--- src/rtl/mem_wb_stage_if.sv ---
// MEM/WB stage bus: MEM-side results and pipeline control going in,
// register-file write port and WB status coming out.
interface mem_wb_stage_if #(
  parameter int CNT_W = 32
);
  logic             Stall;
  logic             Flush;
  logic             Valid_M;
  logic             RegWrite_M;
  logic [4:0]       A3_M;
  logic [1:0]       WbSel_M;
  logic [2:0]       LoadType_M;
  logic [31:0]      ALUOut_M;
  logic [31:0]      MemRD_M;
  logic [31:0]      PC8_M;
  logic [4:0]       A3_WB;
  logic             WE_WB;
  logic [31:0]      WD_WB;
  logic             Valid_W;
  logic             LoadErr_W;
  logic [CNT_W-1:0] InstRet;

  modport master (
    output Stall, Flush, Valid_M, RegWrite_M, A3_M, WbSel_M, LoadType_M,
           ALUOut_M, MemRD_M, PC8_M,
    input  A3_WB, WE_WB, WD_WB, Valid_W, LoadErr_W, InstRet
  );

  modport slave (
    input  Stall, Flush, Valid_M, RegWrite_M, A3_M, WbSel_M, LoadType_M,
           ALUOut_M, MemRD_M, PC8_M,
    output A3_WB, WE_WB, WD_WB, Valid_W, LoadErr_W, InstRet
  );
endinterface

--- src/rtl/mem_wb_stage.sv ---
// MEM/WB pipeline register: aligns/extends load data, selects the
// write-back value, drives the GPR write port one cycle after MEM, counts
// retired instructions and flags misaligned loads.
module mem_wb_stage #(
  parameter int CNT_W = 32
) (
  input logic           Clk,
  input logic           Reset_n,
  mem_wb_stage_if.slave bus
);

  localparam logic [2:0] LT_LW  = 3'd0;
  localparam logic [2:0] LT_LB  = 3'd1;
  localparam logic [2:0] LT_LBU = 3'd2;
  localparam logic [2:0] LT_LH  = 3'd3;
  localparam logic [2:0] LT_LHU = 3'd4;

  // Big-endian lane pick plus sign/zero extension; codes 5-7 behave as lw.
  function automatic logic [31:0] load_extract(input logic [2:0]  lt,
                                               input logic [1:0]  off,
                                               input logic [31:0] rd);
    logic signed [7:0]  byte_s;
    logic signed [15:0] half_s;
    logic signed [31:0] ext_s;
    logic [31:0]        res;
    case (off)
      2'd0:    byte_s = rd[31:24];
      2'd1:    byte_s = rd[23:16];
      2'd2:    byte_s = rd[15:8];
      default: byte_s = rd[7:0];
    endcase
    half_s = off[1] ? rd[15:0] : rd[31:16];
    ext_s  = '0;
    case (lt)
      LT_LB:   begin ext_s = byte_s; res = ext_s; end
      LT_LBU:  res = {24'd0, byte_s};
      LT_LH:   begin ext_s = half_s; res = ext_s; end
      LT_LHU:  res = {16'd0, half_s};
      default: res = rd;
    endcase
    return res;
  endfunction

  // Only loads can be misaligned; lb/lbu accept any offset.
  function automatic logic is_misaligned(input logic [1:0] wb_sel,
                                         input logic [2:0] lt,
                                         input logic [1:0] off);
    logic bad;
    case (lt)
      LT_LB, LT_LBU: bad = 1'b0;
      LT_LH, LT_LHU: bad = off[0];
      default:       bad = (off != 2'd0);
    endcase
    return (wb_sel == 2'd1) && bad;
  endfunction

  logic [1:0]       off_p0;
  logic             mis_p0;
  logic [31:0]      load_p0;
  logic [31:0]      wd_p0;
  logic             we_p0;
  logic [4:0]       a3_p0;
  logic             err_p0;

  logic [4:0]       a3_p1;
  logic             we_p1;
  logic [31:0]      wd_p1;
  logic             vld_p1;
  logic             err_p1;
  logic [CNT_W-1:0] inst_ret;

  // MEM side: next WB values computed from the current M inputs.
  always_comb begin
    off_p0  = bus.ALUOut_M[1:0];
    mis_p0  = is_misaligned(bus.WbSel_M, bus.LoadType_M, off_p0);
    load_p0 = load_extract(bus.LoadType_M, off_p0, bus.MemRD_M);
    case (bus.WbSel_M)
      2'd1:    wd_p0 = load_p0;
      2'd2:    wd_p0 = bus.PC8_M;
      default: wd_p0 = bus.ALUOut_M;
    endcase
    we_p0  = bus.Valid_M & bus.RegWrite_M & (bus.A3_M != 5'd0) & ~mis_p0;
    a3_p0  = bus.Valid_M ? bus.A3_M : 5'd0;
    err_p0 = bus.Valid_M & mis_p0;
  end

  // WB register: flush inserts a bubble, stall holds, otherwise capture.
  always_ff @(posedge Clk or negedge Reset_n) begin
    if (!Reset_n) begin
      a3_p1    <= '0;
      we_p1    <= 1'b0;
      wd_p1    <= '0;
      vld_p1   <= 1'b0;
      err_p1   <= 1'b0;
      inst_ret <= '0;
    end else if (bus.Flush) begin
      a3_p1  <= '0;
      we_p1  <= 1'b0;
      wd_p1  <= '0;
      vld_p1 <= 1'b0;
      err_p1 <= 1'b0;
    end else if (!bus.Stall) begin
      a3_p1  <= a3_p0;
      we_p1  <= we_p0;
      wd_p1  <= wd_p0;
      vld_p1 <= bus.Valid_M;
      err_p1 <= err_p0;
      if (bus.Valid_M)
        inst_ret <= inst_ret + {{(CNT_W-1){1'b0}}, 1'b1};
    end
  end

  assign bus.A3_WB     = a3_p1;
  assign bus.WE_WB     = we_p1;
  assign bus.WD_WB     = wd_p1;
  assign bus.Valid_W   = vld_p1;
  assign bus.LoadErr_W = err_p1;
  assign bus.InstRet   = inst_ret;

endmodule

--- src/flat_wrapper.sv ---
// flat-port wrapper written by rule: the top's interface ports become plain ports
module mem_wb_stage_flat 
#(
  parameter int CNT_W = 32
)
  (Clk, Reset_n, bus_Stall, bus_Flush, bus_Valid_M, bus_RegWrite_M, bus_A3_M, bus_WbSel_M, bus_LoadType_M, bus_ALUOut_M, bus_MemRD_M, bus_PC8_M, bus_A3_WB, bus_WE_WB, bus_WD_WB, bus_Valid_W, bus_LoadErr_W, bus_InstRet);
  mem_wb_stage_if #(.CNT_W(CNT_W)) bus_i ();
  input logic Clk;
  input logic Reset_n;
  input wire logic [$bits(bus_i.Stall)-1:0] bus_Stall;
  input wire logic [$bits(bus_i.Flush)-1:0] bus_Flush;
  input wire logic [$bits(bus_i.Valid_M)-1:0] bus_Valid_M;
  input wire logic [$bits(bus_i.RegWrite_M)-1:0] bus_RegWrite_M;
  input wire logic [$bits(bus_i.A3_M)-1:0] bus_A3_M;
  input wire logic [$bits(bus_i.WbSel_M)-1:0] bus_WbSel_M;
  input wire logic [$bits(bus_i.LoadType_M)-1:0] bus_LoadType_M;
  input wire logic [$bits(bus_i.ALUOut_M)-1:0] bus_ALUOut_M;
  input wire logic [$bits(bus_i.MemRD_M)-1:0] bus_MemRD_M;
  input wire logic [$bits(bus_i.PC8_M)-1:0] bus_PC8_M;
  output wire logic [$bits(bus_i.A3_WB)-1:0] bus_A3_WB;
  output wire logic [$bits(bus_i.WE_WB)-1:0] bus_WE_WB;
  output wire logic [$bits(bus_i.WD_WB)-1:0] bus_WD_WB;
  output wire logic [$bits(bus_i.Valid_W)-1:0] bus_Valid_W;
  output wire logic [$bits(bus_i.LoadErr_W)-1:0] bus_LoadErr_W;
  output wire logic [$bits(bus_i.InstRet)-1:0] bus_InstRet;
  assign bus_i.Stall = bus_Stall;
  assign bus_i.Flush = bus_Flush;
  assign bus_i.Valid_M = bus_Valid_M;
  assign bus_i.RegWrite_M = bus_RegWrite_M;
  assign bus_i.A3_M = bus_A3_M;
  assign bus_i.WbSel_M = bus_WbSel_M;
  assign bus_i.LoadType_M = bus_LoadType_M;
  assign bus_i.ALUOut_M = bus_ALUOut_M;
  assign bus_i.MemRD_M = bus_MemRD_M;
  assign bus_i.PC8_M = bus_PC8_M;
  assign bus_A3_WB = bus_i.A3_WB;
  assign bus_WE_WB = bus_i.WE_WB;
  assign bus_WD_WB = bus_i.WD_WB;
  assign bus_Valid_W = bus_i.Valid_W;
  assign bus_LoadErr_W = bus_i.LoadErr_W;
  assign bus_InstRet = bus_i.InstRet;
  mem_wb_stage #(.CNT_W(CNT_W)) u_core (.Clk(Clk), .Reset_n(Reset_n), .bus(bus_i));
endmodule
--- config.mk ---
export PLATFORM = asap7
export DESIGN_NAME = mem_wb_stage_flat
export DESIGN_NICKNAME = d
export VERILOG_FILES = /design/src/rtl/mem_wb_stage_if.sv /design/src/rtl/mem_wb_stage.sv /design/src/flat_wrapper.sv
export SDC_FILE = /design/constraint.sdc
export NUM_CORES = 1
export LEC_CHECK = 0
export BUFFER_PORTS_ARGS = -buffer_cell BUFx2_ASAP7_75t_R
export CAP_MARGIN = 40
export CORE_MARGIN = 0.75
export CORE_UTILIZATION = 48
export CORNER = BC
export CTS_BUF_LIST = BUFx8_ASAP7_75t_R BUFx16f_ASAP7_75t_R
export DETAILED_ROUTE_END_ITERATION = 10
export HOLD_SLACK_MARGIN = 6.0
export PLACE_DENSITY = 0.88
export SLEW_MARGIN = 40
export SYNTH_ARGS = -nofsm -noshare
export SYNTH_HDL_FRONTEND = slang
export SYNTH_SLANG_ARGS = --single-unit
--- constraint.sdc ---
# times in ps, capacitances in fF
create_clock -name Clk -period 233 [get_ports Clk]
set_clock_uncertainty 10 [all_clocks]
set_input_delay 34.95 -clock Clk [delete_from_list [all_inputs] [get_ports Clk]]
set_output_delay 34.95 -clock Clk [all_outputs]
set_load 5 [all_outputs]
==> metrics.cfg, run 1 <==
[floorplanning]
design.die.area_um2=197
die_width_um=14.0
placement_rows=46
start_util=0.485
die_extent_in_y_um=14.0
io-pin-count=184
fp.coreArea_um2=156

[setup_path]
critPathCaptureType=register
timing.critical_path.slowest_stage_cell=DFFASRHQNx1_ASAP7_75t_R
regToRegEndpoint=u_core.bus.InstRet[13]
worst-r2r-cell-count=6
critical_path.max_stage_delay_ps=44
timing.critical_path.arrival_ps=249
critical_path.n_buffers_inverters=1
r2r_start=u_core.bus.InstRet[2]
r2r_setup_slack_ps=0.3
critical_path_peak_fanout=6
critPathKind=reg2reg
worst-endpoint-required_ps=249
cp-start-kind=register
critical_path.top_delay_family=simple AND/OR/NAND/NOR gates
timing.critical_path.cells=OR3x1 > OR5x1 > BUFx3 > OR3x2 > OR4x1 > XNOR2x2

[synth]
synthesis.yosys.warnings=1
synthDistinctLibCells=34
mappedNetlistArea_um2=75.5
netlist_instances=584
synthArstFlopShare=1.00
syn_avg_cell_area_um2=0.129
synth_sequential_area_ratio=0.362
yosys_register_bits=72
synth-main-ff-cell=DFFASRHQNx1_ASAP7_75t_R

[clock_tree]
clk_latency_ps=40
clk_root_buffer_cell=BUFx8_ASAP7_75t_R
clkSinkCount=72
cts_bufs_inserted=9
clk_path_buf_depth=2
tritoncts=done
htree_num_levels=3
clkSlewWorstSetupHoldPaths_ps=12

[global_route]
first_pass_grt_wire_length_um=3060
grt_total_ovfl=0
global_route.usage.total=0.123
largest_net_degree_at_the_start_of_global_routing=33
first_global_vias=6421

[sta]
fin_hold_ws_ps=10.6
setup-tns-final_ps=0
finalWorstPathRequiredPeriod_ps=233
setup_viol=0
hold_violations=0
maxSlewHeadroom=0.638
timing.final.crit_share=0.999
max_fclk_mhz=4300
worst_slew_pin_slew_ps=116
rsz0062_at_grt=true
maxSlewViolCount=0

[pwr]
leakage_power_nw=55.0
powerDensity_nw_per_um2=13500
power.ir.vdd_worst_v=0.00370

[routing]
wirelength_m2_um=626
num_vias=6753
route.m4.wl_um=304
dr.first_iter.drc_count=200
firstDrtPassIters=4
route.detailed.vias_per_inst=7.05
detail-route-antenna-nets=0
drc=0
wl_per_cell_um=2.04
detailroute.wirelength.m3_um=963
routed_wl_um=1960

[final_layout]
post_route_cells_drive_above_1_share=0.462
area.growth.synth_to_final_pct=30.3
n_fill_cell=838
end_of_flow_core_utilization=0.632
layout.cell_area.non_filler_um2=98.3
antennaDiodeCount=0
final_net_count=975

[place]
dp_hpwl_um=1580
place_congestion=0.611
portbufs=183
detailed_place.area_um2=95.3

[min_path]
worstHoldStart=bus_Flush
holdCritPathClass=in2reg
timing.hold.worst_endpoint=u_core.bus.WD_WB[2]
timing.hold.worst_path_depth=3

[run]
timing.max_cap.violations=0

[outcome]
run_status=finished, final reports clean

## per-stage QoR
stage	instances	worst slack [ps]	power, mW
6_report	958	0.296	1.33
5_1_grt	958	-2.91	1.37
4_1_cts	954	0.740	1.32
3_5_place_dp	931	-4.00	0.955
3_3_place_gp	931	1.62	0.948
2_1_floorplan	655	-6.42	0.793
## state kept, by name, indices dropped and copies added (netlist names)
register              count
u_core.bus.A3_WB          5
u_core.bus.InstRet       32
u_core.bus.LoadErr_W      1
u_core.bus.Valid_W        1
u_core.bus.WD_WB         32
u_core.bus.WE_WB          1
## logic make-up after synthesis
family                   after synthesis  share of synthesized area
AND/OR/NAND/NOR                      190                      0.233
buffers and inverters                132                     0.0937
other                                  1                   0.000580
adder cells (fa/ha/maj)                1                    0.00174
XOR/XNOR                              28                     0.0603
AO/OA/AOI/OAI                        160                      0.249
flip-flops                            72                      0.362
## cell type report
| class | count | area [µm²] | share of cell area |
|---|---|---|---|
| Clock buffer | 10 | 1.75 | 0.0178 |
| Clock inverter | 4 | 0.190 | 0.00193 |
| Inverter | 91 | 3.98 | 0.0405 |
| Multi-Input combinational cell | 379 | 41.1 | 0.418 |
| Sequential cell | 72 | 27.3 | 0.278 |
| Tap cell | 92 | 2.68 | 0.0273 |
| Tie cell | 72 | 3.15 | 0.0320 |
| Timing Repair Buffer | 238 | 18.2 | 0.185 |
## routing by layer
layer	vias up	track usage	share of wire
M7	-	0	0
M1	2541	-	-
M5	0	0.0305	0.033
M2	3545	0.265	0.32
M3	575	0.255	0.49
M6	0	0	0
M4	92	0.0455	0.16
## synth_stat cells (12+ instances only)
cell type	count	area (µm²)
AO221x1_ASAP7_75t_R	13	1.90
NAND2x1_ASAP7_75t_R	17	1.49
AO32x1_ASAP7_75t_R	31	3.62
AND2x2_ASAP7_75t_R	73	6.39
DFFASRHQNx1_ASAP7_75t_R	72	27.3
OR5x1_ASAP7_75t_R	12	1.40
BUFx2_ASAP7_75t_R	38	2.77
AO22x1_ASAP7_75t_R	26	3.41
XNOR2x2_ASAP7_75t_R	23	3.69
OR2x2_ASAP7_75t_R	25	2.19
INVx1_ASAP7_75t_R	91	3.98
OR4x1_ASAP7_75t_R	33	3.37
AO21x1_ASAP7_75t_R	51	4.46
OR3x1_ASAP7_75t_R	15	1.31
## tightest hold or removal path, cell delays in order
cell,delay [ps]
BUFx2_ASAP7_75t_R,11
BUFx3_ASAP7_75t_R,15
AOI221x1_ASAP7_75t_R,10
## how the worst max path moves through the flow
| stage | start | end | slack, ps | cells after the start |
|---|---|---|---|---|
| after detailed placement | u_core.bus.InstRet[2] | u_core.bus.InstRet[13] | -4 | 6 |
| after CTS | u_core.bus.InstRet[2] | u_core.bus.InstRet[14] | 0.7 | 6 |
| final | u_core.bus.InstRet[2] | u_core.bus.InstRet[13] | 0.3 | 6 |
| after floorplan | u_core.bus.InstRet[0] | u_core.bus.InstRet[23] | -6 | 7 |
| after global routing | u_core.bus.InstRet[0] | u_core.bus.InstRet[13] | -3 | 6 |
| after global placement | u_core.bus.InstRet[1] | u_core.bus.InstRet[13] | 2 | 6 |
## placed cells by master (no fill, tap or decap), types with 10 or more instances in the layout
cell type                netlist  final
BUFx8_ASAP7_75t_R              0     10
INVx1_ASAP7_75t_R             91     94
OR5x1_ASAP7_75t_R             12     12
BUFx2_ASAP7_75t_R             38    189
OR3x1_ASAP7_75t_R             15     14
OR2x2_ASAP7_75t_R             25     25
AO32x1_ASAP7_75t_R            31     31
AO21x1_ASAP7_75t_R            51     51
NAND2x1_ASAP7_75t_R           17     17
AND2x2_ASAP7_75t_R            73     73
XNOR2x2_ASAP7_75t_R           23     23
AO221x1_ASAP7_75t_R           13     13
AO22x1_ASAP7_75t_R            26     26
DFFASRHQNx1_ASAP7_75t_R       72     72
TIEHIx1_ASAP7_75t_R            1     72
OR4x1_ASAP7_75t_R             33     32
BUFx3_ASAP7_75t_R              2     47
## repair_timing
action,CTS,global route
setup buffers,3,4
hold buffers,6,0
endpoints found under the hold margin,16,0
pin swaps,3,4
gates resized for setup,0,1
setup endpoints to repair,6,7
## report_power, final
group          switching (mW)  total [mW]  internal [mW]  leakage (nW)
combinational           0.281       0.550          0.268          45.6
sequential             0.0351       0.418          0.382          7.78
clock                   0.162       0.360          0.198          1.60
(Power assumes the default switching activity.)
==> run 2, diff against run 1 <==
- CORE_ASPECT_RATIO: not set -> 0.7
==> metrics.cfg, run 2 (synthesis results as in run 1) <==
[outcome]
run_status=finished with violations
failing_checks=negative setup slack

[clock_tree]
clk_path_buf_depth=2
tritoncts=done
htree_num_levels=3
clk_root_buffer_cell=BUFx8_ASAP7_75t_R
cts_bufs_inserted=9
clkSinkCount=72
clk_latency_ps=42
clkSlewWorstSetupHoldPaths_ps=13

[floorplanning]
placement_rows=38
fp.coreArea_um2=153
io-pin-count=184
design.die.area_um2=198
start_util=0.492
die_extent_in_y_um=12.0
die_width_um=16.5

[setup_path]
timing.critical_path.cells=OR3x1 > OR5x1 > BUFx3 > OR3x2 > OR4x1 > XNOR2x2
critical_path.max_stage_delay_ps=43
timing.critical_path.arrival_ps=251
critical_path_peak_fanout=6
r2r_setup_slack_ps=-0.9
cp-start-kind=register
critPathKind=reg2reg
worst-endpoint-required_ps=250
critPathCaptureType=register
timing.critical_path.slowest_stage_cell=DFFASRHQNx1_ASAP7_75t_R
worst-r2r-cell-count=6

[routing]
detail-route-antenna-nets=0
dr.first_iter.drc_count=153
routed_wl_um=2010
drc=0
num_vias=6897
wl_per_cell_um=2.13
route.detailed.vias_per_inst=7.32
firstDrtPassIters=4

[sta]
max_fclk_mhz=4280
maxSlewViolCount=0
rsz0062_at_grt=true
maxSlewHeadroom=0.716
timing.final.crit_share=1.00
setup_viol=1
fin_hold_ws_ps=9.60
finalWorstPathRequiredPeriod_ps=234
hold_violations=0
fin_ws_ps=-0.896
worst_slew_pin_slew_ps=90.8

[final_layout]
most-common-layout-cells=BUFx2_ASAP7_75t_R (191), INVx1_ASAP7_75t_R (91), AND2x2_ASAP7_75t_R (73)
mostFrequentLayoutCell=BUFx2_ASAP7_75t_R
final_net_count=973
layout.cell_area.non_filler_um2=98.1
end_of_flow_core_utilization=0.639
post_route_cells_drive_above_1_share=0.465
area.growth.synth_to_final_pct=30.0
antennaDiodeCount=0
finish.cell_count_without_fillers=942

[run]
timing.max_cap.violations=0

[place]
detailed_place.area_um2=94.7
place_congestion=0.585
portbufs=183
dp_hpwl_um=1570
place_inst=912

[pwr]
leakage_power_nw=55.1
powerDensity_nw_per_um2=14000
power.ir.vdd_worst_v=0.00501

[min_path]
holdCritPathClass=in2reg
timing.hold.worst_path_depth=3

[global_route]
largest_net_degree_at_the_start_of_global_routing=33
first_global_vias=6358
global_route.usage.total=0.124
first_pass_grt_wire_length_um=3130
grt_total_ovfl=0

## run 2: power by group
group          total [mW]  leakage (nW)  switching (mW)  internal (mW)
Clock               0.401          1.90           0.193          0.208
Combinational       0.562          45.4           0.289          0.272
Sequential          0.411          7.78          0.0290          0.382
Total                1.37          55.1           0.511          0.863
## run 2: layer usage
layer	up-vias	wire length, µm	track usage
M7	-	0	0
M6	0	0	0
M5	0	125	0.0527
M4	136	331	0.0537
M3	661	866	0.214
M2	3562	684	0.297
M1	2538	-	-
## run 2: worst paths after layout
path / start / end
worst max-delay path: u_core.bus.InstRet[1] / u_core.bus.InstRet[13]
worst min-delay path: bus_MemRD_M[6] / u_core.bus.WD_WB[6]
worst max register to register: u_core.bus.InstRet[1] / u_core.bus.InstRet[13]
worst min register to register: u_core.bus.Valid_W / u_core.bus.Valid_W
max in group asynchronous: Reset_n / u_core.bus.InstRet[27]
min in group asynchronous: Reset_n / u_core.bus.WD_WB[22]
## run 2: repair_timing
item | 4_1_cts | 5_1_grt
endpoints found under the hold margin | 28 | 1
setup endpoints to repair | 2 | 7
hold buffers | 7 | 1
pin swaps | 2 | 4
setup buffers | 1 | 5
gates resized for setup | 0 | 1
## run 2: final cells by class
cell class	instances	area [µm²]
tie cells	72	3.15
clock inverters	6	0.510
repair buffers	236	18.2
multi-input cells	379	41.1
inverters	91	3.98
fillers	806	55.3
flip-flops and latches	72	27.3
clock buffers	10	1.75
well taps	76	2.22
## run 2: metrics by stage
stage	total power, mW	setup slack [ps]	setup TNS, ps
detailed placement	0.958	0.526	0
floorplan	0.793	-6.42	-32.2
global route	1.41	-4.92	-8.73
global placement	0.953	4.29	0
finish	1.37	-0.896	-0.896
CTS	1.36	-0.449	-0.449
## run 2: worst max-delay path: cells and delay by family, from the launching register on
kind                   cells  cell delay, ps
XOR/XNOR                   1              22
AND/OR/NAND/NOR            4             124
buffers and inverters      1              19
flip-flops                 1              43
==> run 3, diff against run 2 <==
- CORE_ASPECT_RATIO: 0.7 -> 0.75
==> metrics.cfg, run 3 (synthesis results as in run 1) <==
[floorplanning]
die_extent_in_y_um=12.4
fp.coreArea_um2=152
start_util=0.497
design.die.area_um2=197
io-pin-count=184
die_width_um=16.0
placement_rows=39

[routing]
routed_wl_um=1990
route.detailed.vias_per_inst=7.34
firstDrtPassIters=4
detail-route-antenna-nets=0
wl_per_cell_um=2.12
num_vias=6868
drc=0
dr.first_iter.drc_count=198

[sta]
timing.final.crit_share=0.985
rsz0062_at_grt=false
hold_violations=0
setup-tns-final_ps=0
maxSlewViolCount=0
worst_slew_pin_slew_ps=104
maxSlewHeadroom=0.675
setup_viol=0
max_fclk_mhz=4360
finalWorstPathRequiredPeriod_ps=230

[global_route]
largest_net_degree_at_the_start_of_global_routing=33
global_route.usage.total=0.124
first_pass_grt_wire_length_um=3140
grt_total_ovfl=0
first_global_vias=6398

[final_layout]
layout.area.seq_um2=27.3
multiInputGateArea_um2=41.1
post_route_cells_drive_above_1_share=0.460
area.growth.synth_to_final_pct=29.3
most-common-layout-cells=BUFx2_ASAP7_75t_R (189), INVx1_ASAP7_75t_R (91), AND2x2_ASAP7_75t_R (73)
mostFrequentLayoutCell=BUFx2_ASAP7_75t_R
final_net_count=965
layout.cell_area.non_filler_um2=97.6
finish.cell_count_without_fillers=936
n_fill_cell=777
antennaDiodeCount=0

[setup_path]
timing.critical_path.cells=OR3x1 > OR5x1 > BUFx3 > OR3x2 > OR4x1 > XNOR2x2
critPathKind=reg2reg
cp-start-kind=register
timing.critical_path.slowest_stage_cell=DFFASRHQNx1_ASAP7_75t_R
critPathCaptureType=register
worst-endpoint-required_ps=250
critical_path.max_stage_delay_ps=43
critical_path_peak_fanout=6
timing.critical_path.arrival_ps=247

[place]
portbufs=183
place_inst=913
detailed_place.area_um2=94.8
place_congestion=0.589
dp_hpwl_um=1590

[clock_tree]
clk_latency_ps=41
clk_root_buffer_cell=BUFx8_ASAP7_75t_R
htree_num_levels=3
tritoncts=done
clkSlewWorstSetupHoldPaths_ps=12
clk_path_buf_depth=2
cts_bufs_inserted=9
clkSinkCount=72

[pwr]
power.ir.vdd_worst_v=0.00553
leakage_power_nw=54.5
powerDensity_nw_per_um2=13800

[run]
timing.max_cap.violations=0

[min_path]
holdCritPathClass=in2async

[outcome]
run_status=finished, final reports clean

[run 3: cell count changes in the layout (fill, tap and decap cells not counted)]
| cell | previous run | this run |
|---|---|---|
| BUFx2_ASAP7_75t_R | 191 | 189 |
| BUFx3_ASAP7_75t_R | 40 | 33 |
| BUFx6f_ASAP7_75t_R | 5 | 6 |
| INVx4_ASAP7_75t_R | 4 | 2 |
| INVx5_ASAP7_75t_R | 1 | 2 |
| INVx3_ASAP7_75t_R | 0 | 1 |
[run 3: what timing repair did]
| item | 4_1_cts | 5_1_grt |
|---|---|---|
| gates resized for setup | 0 | 1 |
| endpoints found under the setup margin | 0 | 8 |
| hold buffers | 6 | 0 |
| hold endpoints to repair | 30 | 0 |
| setup buffers | 0 | 1 |
[run 3: metal layers]
layer,routed length (µm),global-route usage,part of all wire
M7,0,0,0
M3,892,0.235,0.45
M6,0,0,0
M2,680,0.285,0.34
M5,82,0.0324,0.041
M4,331,0.0572,0.17
[run 3: cell type report]
cell class	instances	share of cell area
tap	78	0.0233
clock buffer	10	0.0179
timing repair buffer	228	0.180
sequential	72	0.280
clock inverter	6	0.00523
inverter	91	0.0408
multi-input combinational	379	0.421
tie	72	0.0323
[run 3: where the power goes]
part | internal (mW) | leakage, nW | switching [mW] | total (mW)
registers | 0.382 | 7.78 | 0.0342 | 0.416
logic | 0.256 | 44.8 | 0.280 | 0.536
clock network | 0.209 | 1.90 | 0.189 | 0.397
total | 0.847 | 54.5 | 0.503 | 1.35
[run 3: worst max-delay path, delay by kind of cell (launching register included)]
| kind | cells | cell delay, ps |
|---|---|---|
| AND/OR/NAND/NOR | 4 | 122 |
| flip-flops | 1 | 43 |
| XOR/XNOR | 1 | 22 |
| buffers and inverters | 1 | 18 |
[run 3: final timing paths]
| kind | start | to | slack, ps | cells after the start |
|---|---|---|---|---|
| max in group asynchronous | Reset_n | u_core.bus.WD_WB[9] | 142 | 3 |
| setup reg to reg | u_core.bus.InstRet[1] | u_core.bus.InstRet[13] | 3 | 6 |
| hold reg to reg | u_core.bus.Valid_W | u_core.bus.Valid_W | 29 | 1 |
| hold / removal | Reset_n | u_core.bus.InstRet[29] | 9 | 2 |
| min in group Clk | bus_Flush | u_core.bus.WD_WB[1] | 9 | 3 |
| setup / recovery | u_core.bus.InstRet[1] | u_core.bus.InstRet[13] | 3 | 6 |
[run 3: per-stage QoR]
stage,utilization,hold WS (ps),power [mW],worst slack (ps)
after global placement,0.624,28.3,0.950,5.53
after CTS,0.642,7.50,1.35,0.332
after detailed placement,0.624,28.6,0.955,2.70
final,0.643,8.61,1.35,3.44
after floorplan,-,8.05,0.793,-6.42
after global routing,0.643,8.60,1.39,0.830
